==> config.mk <==
export PLATFORM = ihp-sg13g2
export DESIGN_NAME = gate_sweep_ctrl
export DESIGN_NICKNAME = d
export VERILOG_FILES = /design/src/rtl/gate_sweep_pkg.sv /design/src/rtl/gate_sweep_ctrl_ref.sv /design/src/rtl/gate_sweep_ctrl.sv
export SDC_FILE = /design/constraint.sdc
export NUM_CORES = 1
export LEC_CHECK = 0
export BUFFER_PORTS_ARGS = -buffer_cell sg13g2_buf_2
export CAP_MARGIN = 25
export CORE_MARGIN = 30
export CORE_UTILIZATION = 25
export DETAILED_ROUTE_END_ITERATION = 12
export GPL_TIMING_DRIVEN = 1
export MAX_ROUTING_LAYER = Metal4
export PLACE_DENSITY_LB_ADDON = 0.1
export SLEW_MARGIN = 20
export SYNTH_ARGS = -nofsm -noshare
export SYNTH_HDL_FRONTEND = slang
export SYNTH_SLANG_ARGS = --single-unit
==> constraint.sdc <==
create_clock -name clk -period 1.7 [get_ports clk]
set_input_delay 0.17 -clock clk [delete_from_list [all_inputs] [get_ports clk]]
set_output_delay 0.17 -clock clk [all_outputs]
set_load 0.02 [all_outputs]
==> src/rtl/gate_sweep_pkg.sv <==
// Shared types and the gate truth-table reference for the gate-unit self-test sequencer.
package gate_sweep_pkg;

  localparam int unsigned NUM_VECTORS = 4;
  localparam int unsigned OUT_W       = 3;

  typedef enum logic [1:0] {
    ST_IDLE   = 2'd0,
    ST_SETTLE = 2'd1,
    ST_CHECK  = 2'd2,
    ST_DONE   = 2'd3
  } state_e;

  // Expected gate-unit response packed as {not, and, or}.
  function automatic logic [OUT_W-1:0] exp_outputs(input logic a, input logic b);
    return {~a, a & b, a | b};
  endfunction

endpackage

==> src/rtl/gate_sweep_ctrl_ref.sv <==
// Combinational expected-value model of the two-input gate unit.
module gate_ref_model
  import gate_sweep_pkg::*;
(
  input  logic             a_i,
  input  logic             b_i,
  output logic [OUT_W-1:0] exp_o
);

  always_comb begin
    exp_o = exp_outputs(a_i, b_i);
  end

endmodule

==> src/rtl/gate_sweep_ctrl.sv <==
// Self-test sequencer: sweeps a/b through 00..11, settles, samples NOT/AND/OR and
// logs per-vector results against the reference truth table.
module gate_sweep_ctrl
  import gate_sweep_pkg::*;
#(
  parameter int unsigned SETTLE_CYCLES = 2
) (
  input  logic        clk,
  input  logic        rst,
  input  logic        start,
  input  logic        abort,
  output logic        gate_a,
  output logic        gate_b,
  input  logic        gate_not,
  input  logic        gate_and,
  input  logic        gate_or,
  output logic        busy,
  output logic        done,
  output logic        pass,
  output logic [3:0]  err_mask,
  output logic [11:0] out_log
);

  localparam int unsigned         CNT_W    = $clog2(SETTLE_CYCLES + 1);
  localparam logic [CNT_W-1:0]    CNT_LAST = CNT_W'(SETTLE_CYCLES - 1);
  localparam logic [1:0]          IDX_LAST = 2'(NUM_VECTORS - 1);

  state_e                          state_q, state_d;
  logic [1:0]                      idx_q, idx_d;
  logic [CNT_W-1:0]                cnt_q, cnt_d;
  logic                            gate_a_q, gate_a_d;
  logic                            gate_b_q, gate_b_d;
  logic                            pass_q, pass_d;
  logic [NUM_VECTORS-1:0]          err_q, err_d;
  logic [NUM_VECTORS*OUT_W-1:0]    log_q, log_d;

  logic [OUT_W-1:0]                exp_vec;
  logic [OUT_W-1:0]                sample;
  logic [1:0]                      idx_nxt;

  gate_ref_model u_ref (
    .a_i   (gate_a_q),
    .b_i   (gate_b_q),
    .exp_o (exp_vec)
  );

  assign sample  = {gate_not, gate_and, gate_or};
  assign idx_nxt = idx_q + 2'd1;

  always_comb begin
    state_d  = state_q;
    idx_d    = idx_q;
    cnt_d    = cnt_q;
    gate_a_d = gate_a_q;
    gate_b_d = gate_b_q;
    pass_d   = pass_q;
    err_d    = err_q;
    log_d    = log_q;

    case (state_q)
      ST_IDLE: begin
        gate_a_d = 1'b0;
        gate_b_d = 1'b0;
        if (start && !abort) begin
          state_d = ST_SETTLE;
          idx_d   = '0;
          cnt_d   = '0;
          err_d   = '0;
          log_d   = '0;
          pass_d  = 1'b0;
        end
      end
      ST_SETTLE: begin
        cnt_d = cnt_q + 1'b1;
        if (cnt_q == CNT_LAST) state_d = ST_CHECK;
      end
      ST_CHECK: begin
        log_d[idx_q*OUT_W +: OUT_W] = sample;
        if (sample != exp_vec) err_d[idx_q] = 1'b1;
        if (idx_q == IDX_LAST) begin
          state_d = ST_DONE;
          // Verdict includes the vector captured on this same edge.
          pass_d  = ~|err_d;
        end else begin
          state_d  = ST_SETTLE;
          idx_d    = idx_nxt;
          cnt_d    = '0;
          gate_a_d = idx_nxt[1];
          gate_b_d = idx_nxt[0];
        end
      end
      ST_DONE: begin
        state_d  = ST_IDLE;
        gate_a_d = 1'b0;
        gate_b_d = 1'b0;
      end
      default: state_d = ST_IDLE;
    endcase

    // Abort overrides any capture in flight; partial results are retained.
    if (abort && state_q != ST_IDLE) begin
      state_d  = ST_IDLE;
      idx_d    = '0;
      cnt_d    = '0;
      gate_a_d = 1'b0;
      gate_b_d = 1'b0;
      pass_d   = 1'b0;
      err_d    = err_q;
      log_d    = log_q;
    end
  end

  always_ff @(posedge clk) begin
    if (rst) begin
      state_q  <= ST_IDLE;
      idx_q    <= '0;
      cnt_q    <= '0;
      gate_a_q <= 1'b0;
      gate_b_q <= 1'b0;
      pass_q   <= 1'b0;
      err_q    <= '0;
      log_q    <= '0;
    end else begin
      state_q  <= state_d;
      idx_q    <= idx_d;
      cnt_q    <= cnt_d;
      gate_a_q <= gate_a_d;
      gate_b_q <= gate_b_d;
      pass_q   <= pass_d;
      err_q    <= err_d;
      log_q    <= log_d;
    end
  end

  assign gate_a   = gate_a_q;
  assign gate_b   = gate_b_q;
  assign busy     = (state_q != ST_IDLE);
  assign done     = (state_q == ST_DONE);
  assign pass     = pass_q;
  assign err_mask = err_q;
  assign out_log  = log_q;

endmodule

* Yosys cells after proc, flatten, opt, wreduce, memory -nomap -nowiden *
Cells that the tools add are included.

storage, ports and cells
  word-level logic and storage cells = 75
  bits of input ports = 7
  register bits after elaboration = 25
  output and inout port bits = 21

operators by class
  $lt $le $gt $ge = 2
  reductions and logical operators = 19
  $add $sub $neg = 3
  $mul = 1
  muxes and demuxes = 25
  bitwise gates (word level) = 5
  shifts and indexed selects = 2
  eq/ne operators = 10

operators with widths
  operator                 number
  $neg 4->34               1
  $shift 3x34->12 const A  1
  $shiftx 3x34->12         1
  $pmux 12 s2              1
  $bwmux 12                1
  $mux 12                  1
  $mux 2                   6
  $mux 4                   3
  $reduce_and 3->1         4
  $ne 2x2->1 const B       4
  $pmux 2 s4               1
  $pmux 4 s2               1
  $eq 2x2->1 const B       3
  $pmux 1 s2               3
  $pmux 2 s3               1
  $reduce_bool 2->1        3
  $mux 1                   5
  $add 2x1->2 const B      2
  $eq 2x1->1 const B       2
  $mul 2x2->4 const B      1
  $or 4x4->4               1
  $pmux 2 s2               1
  $reduce_and 2->1         2
  $reduce_or 2->1          2
  other kinds (12)         16

* Depth between registers and ports, before layout *
Gate-level depths: netlist of the first run.

  depth after elaboration = 11
  mapped depth = 6
  depth with buffers taken out = 5

* Cells and area by module *
From an unflattened synthesis of the first run, not the netlist that was laid out.

second synthesis, totals
  cell total of the unflattened synthesis = 156
  area total of the unflattened synthesis = 2420.3 um^2

modules (own cells, without submodules)
  module           seq. area each (um^2)  cells an instance  times used  area each (um^2)
  gate_sweep_ctrl  1224.7                 153                1           2396.7
  gate_ref_model   0.0                    3                  1           23.6

* Least setup slack after synthesis of the first run *
Ideal clock, no wire load.

  path kind = register to register
  from = reg state_q[1]
  to = reg cnt_q[1]
  arrival = 763 ps
  data required time = 1562 ps
  library setup time = 138 ps
  path buffers = 2
  period minus slack after synthesis = 901 ps
  stages on the path, launching flop included = 7
  setup slack = 799 ps
  path through = dfrbpq_1 > buf_8 > nor2_1 > inv_1 > a21o_1 > buf_2 > a221oi_1

on the way
  word-level cells in the longest chain between the ends = 3
  elaborated cells between the ends (all ways) = 11
  those cells by class = eq/ne: 4; mux: 1; reduce/logical: 6

RTL lines
  what                       RTL line                text
  start, declared            gate_sweep_ctrl.sv:28   state_e state_q, state_d;
  start signal, assigned     gate_sweep_ctrl.sv:124  state_q <= state_d;
  $reduce_bool 2->1          n/a
  via busy                   gate_sweep_ctrl.sv:17   output logic busy,
  $logic_and 1x1->1          gate_sweep_ctrl.sv:101  if (abort && state_q != ST_IDLE) begin
  $reduce_or 2->1 (no line)  n/a
  end signal, assigned       gate_sweep_ctrl.sv:126  cnt_q <= cnt_d;
  end, declared              gate_sweep_ctrl.sv:30   logic [CNT_W-1:0] cnt_q, cnt_d;

The timed path passes the listed nets, and every way through them passes these cells.
A chain may end at the register's enable or synchronous reset.

* Worst setup path in the final report of the first run *
  from = reg state_q[1]
  to = reg log_q[9] (netlist: out_log[9])

on the way
  word-level cells in the longest chain between the ends = 4
  elaborated cells between the ends (all ways) = 9
  those cells by class = eq/ne: 2; mux: 1; bitwise: 1; reduce/logical: 5

RTL lines
  what                                                                      RTL line                text
  parallel branches: the longest is 4 deep, another holds $reduce_and 3->1  n/a
  end signal, assigned                                                      gate_sweep_ctrl.sv:131  log_q <= log_d;
  end, declared                                                             gate_sweep_ctrl.sv:35   logic [NUM_VECTORS*OUT_W-1:0] log_q, log_d;

Several ways; the timed one is not identified.

==> results of run 1 <==
-- worst register-to-register path: stages, from the launching register on --
cell      delay, ns
dfrbpq_1       0.21
buf_1          0.17
buf_1          0.20
nor2_1         0.10
nor4_1         0.15
o21ai_1        0.09
a21oi_1        0.08
-- cell families (layout without fill, tap and decap cells) --
family / count (synthesis) / after routing / share of synthesized area
and+or+nand+nor: 68 / 68 / 0.244
AOI/OAI and AO/OA: 45 / 45 / 0.182
DFF: 25 / 25 / 0.500
buffers and inverters: 19 / 53 / 0.0652
other: 1 / 25 / 0.00297
xor gates and xnor gates: 1 / 1 / 0.00593
-- cell usage after synthesis (3+ instances only) --
library cell / count / area share
o21ai_1: 16 / 0.059
nor3_1: 5 / 0.019
nand2_1: 19 / 0.056
nand2b_1: 4 / 0.015
nor4_1: 4 / 0.018
inv_1: 11 / 0.024
a21o_1: 4 / 0.021
a22oi_1: 9 / 0.040
nand3_1: 3 / 0.011
nor2b_1: 5 / 0.019
buf_4: 3 / 0.018
or2_1: 3 / 0.011
a21oi_1: 15 / 0.056
dfrbpq_1: 25 / 0.50
and2_1: 3 / 0.011
nor2_1: 14 / 0.042
-- state kept, by name, indices dropped and copies added (netlist names) --
| name | flops |
|---|---|
| out_log | 12 |
| err_mask | 4 |
| cnt_q | 2 |
| idx_q | 2 |
| state_q | 2 |
| gate_a | 1 |
| gate_b | 1 |
| pass | 1 |
-- cell type report --
| class | count | area (um^2) |
|---|---|---|
| tie | 25 | 181 |
| clock inverter | 3 | 16.3 |
| timing repair buffer | 34 | 296 |
| fill | 668 | 6760 |
| sequential | 25 | 1220 |
| clock buffer | 5 | 72.6 |
| multi-input combinational | 114 | 1060 |
| inverter | 11 | 59.9 |
-- final timing paths --
check | from | to | slack [ns] | depth (start not counted)
max | state_q[1] | out_log[9] | 0.58 | 6
min | abort | pass | 0.29 | 4
max reg2reg | state_q[1] | out_log[9] | 0.58 | 6
min reg2reg | err_mask[1] | err_mask[1] | 0.30 | 2
-- power by group through the flow --
stage          Combinational, mW  Clock, mW  Sequential, mW
3_5_place_dp              0.0616          0           0.814
5_1_grt                   0.0699      0.292           0.800
3_3_place_gp              0.0611          0           0.813
4_1_cts                   0.0617      0.264           0.801
2_1_floorplan             0.0421          0           0.813
6_report                  0.0618      0.250           0.802
-- per-layer routing --
layer   wire [um]  vias up
Metal2       3020      522
Metal3       2450       13
Metal5          0        -
Metal4        135        0
Metal1          -      658
==> metrics.md, run 1 <==
| Metric | Value |
|---|---|
| Final setup violating endpoints | `0` |
| #FFs+latches synth | `25` |
| Post-synthesis sequential area ratio | `0.500` |
| Fin util | `0.301` |
| Via count | `1,193` |
| Post-layout min period | `1.12 ns` |
| Setup CP Type | `flop to flop` |
| Latest clock arrival within the worst-skew pair | `0.20 ns` |
| Diode count | `0` |
| Routing usage on Metal3 | `0.0501` |
| Inst Count DP | `209` |
| Vias per Instance | `5.50` |
| Cells after synthesis | `159` |
| DRT Pass-1 Iters | `5` |
| Avg Cell Area, Syn | `15.4 um^2` |
| GR Layer Usage Metal2 | `0.0755` |
| Root Driver | `buf_4` |
| CP top delay family | `buffers and inverters` |
| Layout cell share with drive strength beyond 1 | `0.157` |
| Commonest non-fill, non-tap cell in the layout | `buf_2` |
| Ys flop type | `dfrbpq_1` |
| Avg WL per Cell | `25.8 um` |
| Initial DRC Count | `40` |
| CP Data Arrival Time | `1.19 ns` |
| Routed Antenna Nets | `0` |
| Die height | `159 um` |
| Leakage Power | `429 nW` |
| Overall Power | `1.11 mW` |
| CP max-delay cell | `dfrbpq_1` |
| Global-route wire length before repair | `8710 um` |
| Slew Viols, Final | `0` |
| Status | `finished clean` |
| Core area | `0.00967 mm^2` |
| DP Area | `0.00282 mm^2` |
| Yosys warns | `1` |
| Clock buffer depth | `2` |
| Max Clock Skew | `0.00563 ns` |
| Critical Path Start Type | `flop` |
| Max Freq | `890 MHz` |
| # nets final | `223` |
| Worst VDD drop | `2.33 mV` |
| Metal4 GRT Util | `0` |
| Max-fanout violation count | `0` |
| Die area | `0.0253 mm^2` |
| Residual DRC count | `0` |
| Int Power | `0.932 mW` |
| Largest net degree at the start of global routing | `9` |
| Slew @ Worst Pin | `0.280 ns` |
| Combinational Power Share | `0.055` |
| Clock slew at reported path FFs | `0.05 ns` |
| Vias in the first global route | `1,323` |
| PortBufs | `27` |
| CP Capture Type | `flop` |
| P per Cell Area | `383 mW/mm^2` |
| CP max stage delay | `0.21 ns` |
| WL final | `5600 um` |
| Fin cells | `217` |
| Setup_tns | `0 ns` |
| Worst-path cell chain | `buf_1 > buf_1 > nor2_1 > nor4_1 > o21ai_1 > a21oi_1` |
| CTS resizes | `0` |
| Area Overhead vs Synth | `18.8%` |
| CP max FO | `8` |
| Ports | `28` |
| Most frequent cells in the layout | `buf_2 (27), dfrbpq_1 (25), tiehi (25), nand2_1 (19), o21ai_1 (16)` |
| Final Hold Fails | `0` |
| Top Usage Layer GRT | `Metal2` |
| CTS Hold Buffers Added | `0` |
| Aggregate global-route resource usage | `0.0426` |
| CTS tree | `built` |
| Std cell rows | `26` |
| DP HPWL | `4640 um` |
| Unrepaired setup endpoints after global routing | `no` |
| Setup ws final | `0.576 ns` |
| Initial antenna violation count | `0` |
| Netlist cell types | `29` |
| Clock group share of total power | `0.224` |
| H-tree lvl count | `2` |
| MaxCap Viol Count | `0` |
| Post-Syn Area | `0.00245 mm^2` |
| Switching part of the total | `0.163` |
| Die span in x | `159 um` |
| CP required | `1.77 ns` |
| Initial Util | `0.253` |
| # clock sinks | `25` |
| Max-Slew Margin vs Limit | `0.888` |
| Final instance area | `0.00291 mm^2` |
| CP bufs+invs | `2` |
| CTS buffer count | `5` |
| Final hold slack | `0.286 ns` |
| Seq pwr share | `0.720` |
| Dpl ws | `0.570 ns` |
| Worst path most repeated cell | `buf_1` |
| Grt total ovfl | `0` |
| Gpl congestion | `0.625` |
| Net switching power figure | `0.181 mW` |
| Well Taps | `0` |
| Post-CTS setup buffers | `0` |
| Min-Delay Path Class | `input port to flop` |
| Tcrit/Tclk final | `0.661` |
Power figures use the tool's default switching activity.
==> run 2: changes to the inputs <==
--- a/config.mk
+++ b/config.mk
@@ -5,6 +5,7 @@
 export SDC_FILE = /design/constraint.sdc
 export NUM_CORES = 1
 export LEC_CHECK = 0
+export ABC_AREA = 1
 export BUFFER_PORTS_ARGS = -buffer_cell sg13g2_buf_2
 export CAP_MARGIN = 25
 export CORE_MARGIN = 30
==> constraint.sdc (replaced) <==
create_clock -name clk -period 0.9 [get_ports clk]
set_input_delay 0.09 -clock clk [delete_from_list [all_inputs] [get_ports clk]]
set_output_delay 0.09 -clock clk [all_outputs]
set_load 0.02 [all_outputs]
==> run 2 against run 1 <==
The run now ends with setup timing unresolved. Synthesized cell count unchanged. Critical path depth up 3. Power up 100%. Routed wire length down 4.6%. Sequential power up 92%. Combinational power rose to 4.1 times the previous value. Non-clock buffer count up 42. Register-to-register slack worse by 0.64 ns. Highest routed layer unchanged. Critical path type unchanged. Area after synthesis down 4.5%. Largest cell class unchanged. Clock power up 91%.
==> metrics.md, run 2 <==
| Metric | Value |
|---|---|
| Most frequent cell after synthesis | `nand2_1` |
| DP HPWL | `4330 um (-6.7%)` |
| CP top delay family | `simple AND/OR/NAND/NOR gates` |
| Min-Delay Path Class | `input port to flop` |
| CP max-delay cell | `dfrbpq_2` |
| Max-Slew Margin vs Limit | `0.924 (+0.0357)` |
| Ports | `28 (unchanged)` |
| Highest metal used | `Metal4` |
| Setup_tns | `-0.497 ns (-0.497 ns)` |
| Status | `finished, violations left` |
| Via count | `1,257 (+5.4%)` |
| Tcrit/Tclk final | `1.07 (+0.406)` |
| Die height | `157 um (-1.4%)` |
| Initial Util | `0.258 (+0.00450)` |
| Core area | `0.00907 mm^2 (-6.2%)` |
| Critical Path Start Type | `flop` |
| Global-route wire length before repair | `8490 um (-2.6%)` |
| Avg Cell Area, Syn | `14.7 um^2 (-4.5%)` |
| Slew Viols, Final | `0 (unchanged)` |
| Dpl ws | `-0.125 ns (-0.695 ns)` |
| CTS tree | `built` |
| Residual DRC count | `0 (unchanged)` |
| #FFs+latches synth | `25 (unchanged)` |
| Netlist cell types | `20 (-31%)` |
| Post-Syn Area | `0.00234 mm^2 (-4.5%)` |
| Setup CP Type | `flop to flop` |
| # nets final | `272 (+22%)` |
| WL final | `5340 um (-4.6%)` |
| Vias in the first global route | `1,417 (+7.1%)` |
| # clock sinks | `25 (unchanged)` |
| Routed Antenna Nets | `0 (unchanged)` |
| MaxCap Viol Count | `0 (unchanged)` |
| Leakage Power | `366 nW (-15%)` |
| Root Driver | `buf_4` |
| Commonest cells post-synth | `nand2_1 (39), dfrbpq_1 (25), a21oi_1 (23), inv_1 (17), nor2_1 (15)` |
| Initial antenna violation count | `0 (unchanged)` |
| Max Clock Skew | `0.00469 ns (-0.000934 ns)` |
| Cells after synthesis | `159 (unchanged)` |
| Final Hold Fails | `0 (unchanged)` |
| Overall Power | `2.27 mW (+100%)` |
| Final instance area | `0.00336 mm^2 (+16%)` |
| Commonest non-fill, non-tap cell in the layout | `buf_1` |
| Metal2 Wirelength | `2920 um (-3.5%)` |
| CP bufs+invs | `3 (+1)` |
| Ys flop type | `dfrbpq_1` |
| CP Data Arrival Time | `1.03 ns (-0.16 ns)` |
| CTS Hold Buffers Added | `0 (unchanged)` |
| CP required | `0.97 ns (-0.80 ns)` |
| DP Area | `0.00305 mm^2 (+8.2%)` |
| Layout cell share with drive strength beyond 1 | `0.327 (+0.170)` |
| Avg WL per Cell | `20.1 um (-22%)` |
| Min-Delay Path Depth | `2 (-2)` |
| P per Cell Area | `677 mW/mm^2 (+77%)` |
| WL Metal4 | `34 um (-75%)` |
| Slew @ Worst Pin | `0.191 ns (-0.0895 ns)` |
| Die span in x | `157 um (-1.4%)` |
| Area Overhead vs Synth | `43.8%` |
| Worst VDD drop | `5.30 mV (+130%)` |
| Yosys warns | `1 (unchanged)` |
| Unrepaired setup endpoints after global routing | `yes` |
| Yosys top cell area share | `0.524 (+0.0237)` |
| Crit path depth | `9 (+3)` |
| Failing checks | `setup timing` |
| FF-to-FF path depth | `9 (+3)` |
| Max Freq | `1040 MHz (+17%)` |
| Worst-path cell chain | `inv_4 > nor2_2 > inv_4 > nor2_2 > nor2_2 > nor3_2 > buf_2 > nand2_2 > a21oi_2` |
| DRT Pass-1 Iters | `4 (-1)` |
| Clock buffer depth | `2 (unchanged)` |
| CP Capture Type | `flop` |
| Most frequent cells in the layout | `buf_1 (39), buf_2 (34), tiehi (25), nand2_1 (22), dfrbpq_1 (21)` |
| Well Taps | `0 (unchanged)` |
| Final hold slack | `0.0815 ns (-0.205 ns)` |
| Gpl congestion | `0.612 (-2.1%)` |
| Final setup violating endpoints | `13 (+13)` |
| Ranking of synthesized cells by area | `dfrbpq_1 (52%), nand2_1 (12%), a21oi_1 (8.9%), nor2_1 (4.7%), inv_1 (4.0%)` |
| Aggregate global-route resource usage | `0.0434 (+0.000755)` |
| Post-layout min period | `0.961 ns (-0.164 ns)` |
| Worst path most repeated cell | `nor2_2` |
| CTS buffer count | `5 (unchanged)` |
| Setup ws final | `-0.0606 ns (-0.636 ns)` |
| Diode count | `0 (unchanged)` |
| Grt total ovfl | `0 (unchanged)` |
| Fin cells | `266 (+23%)` |
| CP max stage delay | `0.21 ns (about the same)` |
| Std cell rows | `25 (-3.8%)` |
| Die area | `0.0246 mm^2 (-2.8%)` |
| Latest clock arrival within the worst-skew pair | `0.20 ns (about the same)` |
| Post-synth top area cell | `dfrbpq_1` |
| Max reg flops | `12 (unchanged)` |
| PortBufs | `27 (unchanged)` |
| Vias per Instance | `4.73 (-14%)` |
| Inst Count DP | `247 (+18%)` |
| Fin util | `0.370 (+0.0698)` |
| Clock slew at reported path FFs | `0.05 ns (about the same)` |
| Max-fanout violation count | `0 (unchanged)` |
| Initial DRC Count | `48 (+20%)` |
| Largest net degree at the start of global routing | `9 (unchanged)` |
| Post-synthesis sequential area ratio | `0.524 (+0.0237)` |
| CP max FO | `5 (-3)` |
| Metal3 WL | `2390 um (-2.2%)` |
| H-tree lvl count | `2 (unchanged)` |
[run 2: changes by cell type in the layout (fill, tap and decap cells not counted), sizes merged, moves of 4 or more]
cell / previous run / this run
a21oi: 15 / 23
a22oi: 9 / 3
buf: 39 / 81
inv: 14 / 23
nand2: 19 / 39
nor2: 14 / 19
nor2b: 6 / 2
o21ai: 16 / 9
[run 2: path summary, 6_finish.rpt]
path                    from         end  slack (ns)
setup reg to reg  state_q[1]  out_log[0]       -0.06
hold / removal           rst  out_log[3]        0.08
setup / recovery  state_q[1]  out_log[0]       -0.06
hold reg to reg   out_log[2]  out_log[2]        0.31
[run 2: routing by layer]
layer | global-route usage | up-vias
Metal1 | - | 722
Metal2 | 0.0744 | 527
Metal3 | 0.0530 | 8
Metal4 | 0 | 0
Metal5 | - | -
[run 2: logic make-up (layout without fill, tap and decap cells)]
family	Yosys count	count (layout)	share of synthesized area
AND/OR/NAND/NOR	74	74	0.260
AO/OA/AOI/OAI	36	36	0.144
flip-flops	25	25	0.524
buffers and inverters	21	104	0.0567
XOR/XNOR	2	2	0.0124
other	1	25	0.00311
[run 2: power by group]
part / total (mW) / switching (mW) / internal [mW]
clock: 0.477 / 0.260 / 0.216
combinational: 0.256 / 0.155 / 0.102
sequential: 1.54 / 0.0122 / 1.53
total: 2.27 / 0.427 / 1.85
[run 2: worst reg2reg max path: stages, from the launching register on]
cell and delay [ns]:
dfrbpq_2 0.21, inv_4 0.03, nor2_2 0.08, inv_4 0.05, nor2_2 0.07, nor2_2 0.08
nor3_2 0.09, buf_2 0.12, nand2_2 0.06, a21oi_2 0.06
[run 2: layout make-up]
type                            count  area (um^2)
Fill cell                         618         5710
Sequential cell                    25         1230
Multi-Input combinational cell    112         1090
Timing Repair Buffer               76          635
Tie cell                           25          181
Inverter                           20          129
Clock buffer                        5         72.6
Clock inverter                      3         16.3
[run 2: what timing repair did]
action                     in CTS  in global routing
setup endpoints to repair      20                 22
setup buffers                   4                  9
pin swaps                      11                 14
resized for setup               6                 27
==> run 3: changes to the inputs <==
--- a/config.mk
+++ b/config.mk
@@ -8,13 +8,13 @@
 export ABC_AREA = 1
 export BUFFER_PORTS_ARGS = -buffer_cell sg13g2_buf_2
 export CAP_MARGIN = 25
+export CORE_ASPECT_RATIO = 1.25
 export CORE_MARGIN = 30
 export CORE_UTILIZATION = 25
 export DETAILED_ROUTE_END_ITERATION = 12
 export GPL_TIMING_DRIVEN = 1
 export MAX_ROUTING_LAYER = Metal4
 export PLACE_DENSITY_LB_ADDON = 0.1
-export SLEW_MARGIN = 20
 export SYNTH_ARGS = -nofsm -noshare
 export SYNTH_HDL_FRONTEND = slang
 export SYNTH_SLANG_ARGS = --single-unit
==> run 3 against run 2 <==
The flow still finishes with violations (setup timing). Die area up 0.29%. Final area shrank 0.43%. Final cell count decreased by 1.5%. First-iteration DRC count is 10% lower. Non-clock buffer count shrank 4. Largest cell class unchanged. Highest routed layer unchanged. Largest power group unchanged.
==> metrics.md, run 3 (synthesis results as in run 2) <==
| Metric | Value |
|---|---|
| Area Overhead vs Synth | `43.2%` |
| CTS Hold Buffers Added | `0 (unchanged)` |
| Slew @ Worst Pin | `0.205 ns (+0.0143 ns)` |
| Via count | `1,262 (+0.40%)` |
| P per Cell Area | `678 mW/mm^2 (+0.20%)` |
| # nets final | `268 (-1.5%)` |
| CP Data Arrival Time | `1.04 ns (about the same)` |
| CP max FO | `5 (unchanged)` |
| Gpl congestion | `0.604 (-1.3%)` |
| Setup CP Type | `flop to flop` |
| Register-to-register setup slack | `-0.07 ns (about the same)` |
| Worst VDD drop | `3.33 mV (-37%)` |
| Max Clock Skew | `0.00332 ns (-0.00138 ns)` |
| Final Hold Fails | `0 (unchanged)` |
| CTS tree | `built` |
| Initial Util | `0.257 (-0.000617)` |
| Vias per Instance | `4.82 (+1.9%)` |
| Clock buffer depth | `2 (unchanged)` |
| Tcrit/Tclk final | `1.08 (+0.0118)` |
| Well Taps | `0 (unchanged)` |
| DRT Pass-1 Iters | `4 (unchanged)` |
| Unrepaired setup endpoints after global routing | `yes` |
| Avg WL per Cell | `20.6 um (+2.6%)` |
| CTS buffer count | `5 (unchanged)` |
| Root Driver | `buf_4` |
| Routed Antenna Nets | `0 (unchanged)` |
| Diode count | `0 (unchanged)` |
| Max reg flops | `12 (unchanged)` |
| Initial antenna violation count | `0 (unchanged)` |
| Inst Count DP | `244 (-1.2%)` |
| CP required | `0.97 ns (about the same)` |
| Aggregate global-route resource usage | `0.0422 (-0.00114)` |
| Residual DRC count | `0 (unchanged)` |
| Metal3 WL | `2150 um (-10%)` |
| Most frequent cells in the layout | `buf_2 (37), buf_1 (33), tiehi (25), nand2_1 (23), dfrbpq_1 (21)` |
| Leakage Power | `360 nW (-1.5%)` |
| Final setup violating endpoints | `13 (unchanged)` |
| Layout cell share with drive strength beyond 1 | `0.347 (+0.0203)` |
| Final instance area | `0.00335 mm^2 (-0.43%)` |
| Global-route wire length before repair | `8340 um (-1.8%)` |
| MaxCap Viol Count | `0 (unchanged)` |
| CP Capture Type | `flop` |
| Std cell rows | `28 (+12%)` |
| Post-layout min period | `0.971 ns (+0.0106 ns)` |
| Latest clock arrival within the worst-skew pair | `0.19 ns (about the same)` |
| Status | `finished, violations left` |
| Critical Path Start Type | `flop` |
| Max-Slew Margin vs Limit | `0.918 (-0.00570)` |
| Initial DRC Count | `43 (-10%)` |
| Die span in x | `146 um (-6.5%)` |
| Die area | `0.0246 mm^2 (+0.29%)` |
| Clock slew at reported path FFs | `0.05 ns (about the same)` |
| Metal2 Wirelength | `3210 um (+10%)` |
| WL final | `5400 um (+1.0%)` |
| DP HPWL | `4450 um (+2.8%)` |
| Grt total ovfl | `0 (unchanged)` |
| Largest net degree at the start of global routing | `9 (unchanged)` |
| Core area | `0.00909 mm^2 (+0.24%)` |
| Commonest non-fill, non-tap cell in the layout | `buf_2` |
| Filler Cell Count | `648 (+4.9%)` |
| Max Freq | `1030 MHz (-1.1%)` |
| WL Metal4 | `28 um (-18%)` |
| # clock sinks | `25 (unchanged)` |
| Ports | `28 (unchanged)` |
| Setup ws final | `-0.0713 ns (-0.0106 ns)` |
| Max-fanout violation count | `0 (unchanged)` |
| Min-Delay Path Class | `input port to flop` |
| H-tree lvl count | `2 (unchanged)` |
| Failing checks | `setup timing` |
| Fin cells | `262 (-1.5%)` |
| Slew Viols, Final | `0 (unchanged)` |
| DP Area | `0.00303 mm^2 (-0.65%)` |
| PortBufs | `27 (unchanged)` |
| Vias in the first global route | `1,325 (-6.5%)` |
| Die height | `168 um (+7.3%)` |
## run 3: what timing repair did
item                                    4_1_cts  5_1_grt
resized for setup                            10       28
pin swaps                                     5       11
setup buffers                                 5        9
endpoints found under the setup margin       20       24
## run 3: critical path: stages (launching register included)
cell and delay [ns]:
dfrbpq_2 0.21, inv_4 0.03, nor2_2 0.07, inv_4 0.05
nor2_2 0.07, nor2_2 0.08, nor3_2 0.09, buf_2 0.12
nand2_2 0.05, a21oi_2 0.07
## run 3: per-layer routing
metal	up-vias	global-route usage	part of all wire
Metal1	716	-	-
Metal2	538	0.0787	0.60
Metal3	8	0.0467	0.40
Metal4	0	0	0.0052
Metal5	-	-	0
## run 3: cell type report
class	count	area [um^2]	share of cell area
sequential	25	1230	0.368
multi-input combinational	112	1110	0.332
timing repair buffer	72	604	0.181
tie	25	181	0.0542
inverter	20	129	0.0385
clock buffer	5	72.6	0.0217
clock inverter	3	16.3	0.00488
## run 3: final timing paths
kind / start / to / depth (start not counted)
worst max-delay path: state_q[1] / out_log[7] / 9
worst max register to register: state_q[1] / out_log[7] / 9
worst min-delay path: rst / out_log[8] / 2
worst min register to register: out_log[5] / out_log[5] / 2
## run 3: report_power, final
group          internal (mW)  switching (mW)  total [mW]
combinational          0.101           0.158       0.260
sequential              1.53          0.0122        1.54
clock                  0.216           0.251       0.467
total                   1.85           0.422        2.27
## run 3: metrics by stage
step / setup TNS [ns] / util / worst slack (ns) / total power [mW] / hold WS [ns]
after detailed placement: -0.535 / 0.333 / -0.137 / 1.79 / 0.282
after global placement: -0.429 / 0.333 / -0.147 / 1.79 / 0.282
after CTS: -0.488 / 0.352 / -0.0554 / 2.27 / 0.0768
after global routing: -1.60 / 0.368 / -0.139 / 2.38 / 0.0836
after floorplan: -0.287 / - / -0.0383 / 1.69 / 0.143
final: -0.611 / 0.368 / -0.0713 / 2.27 / 0.0827
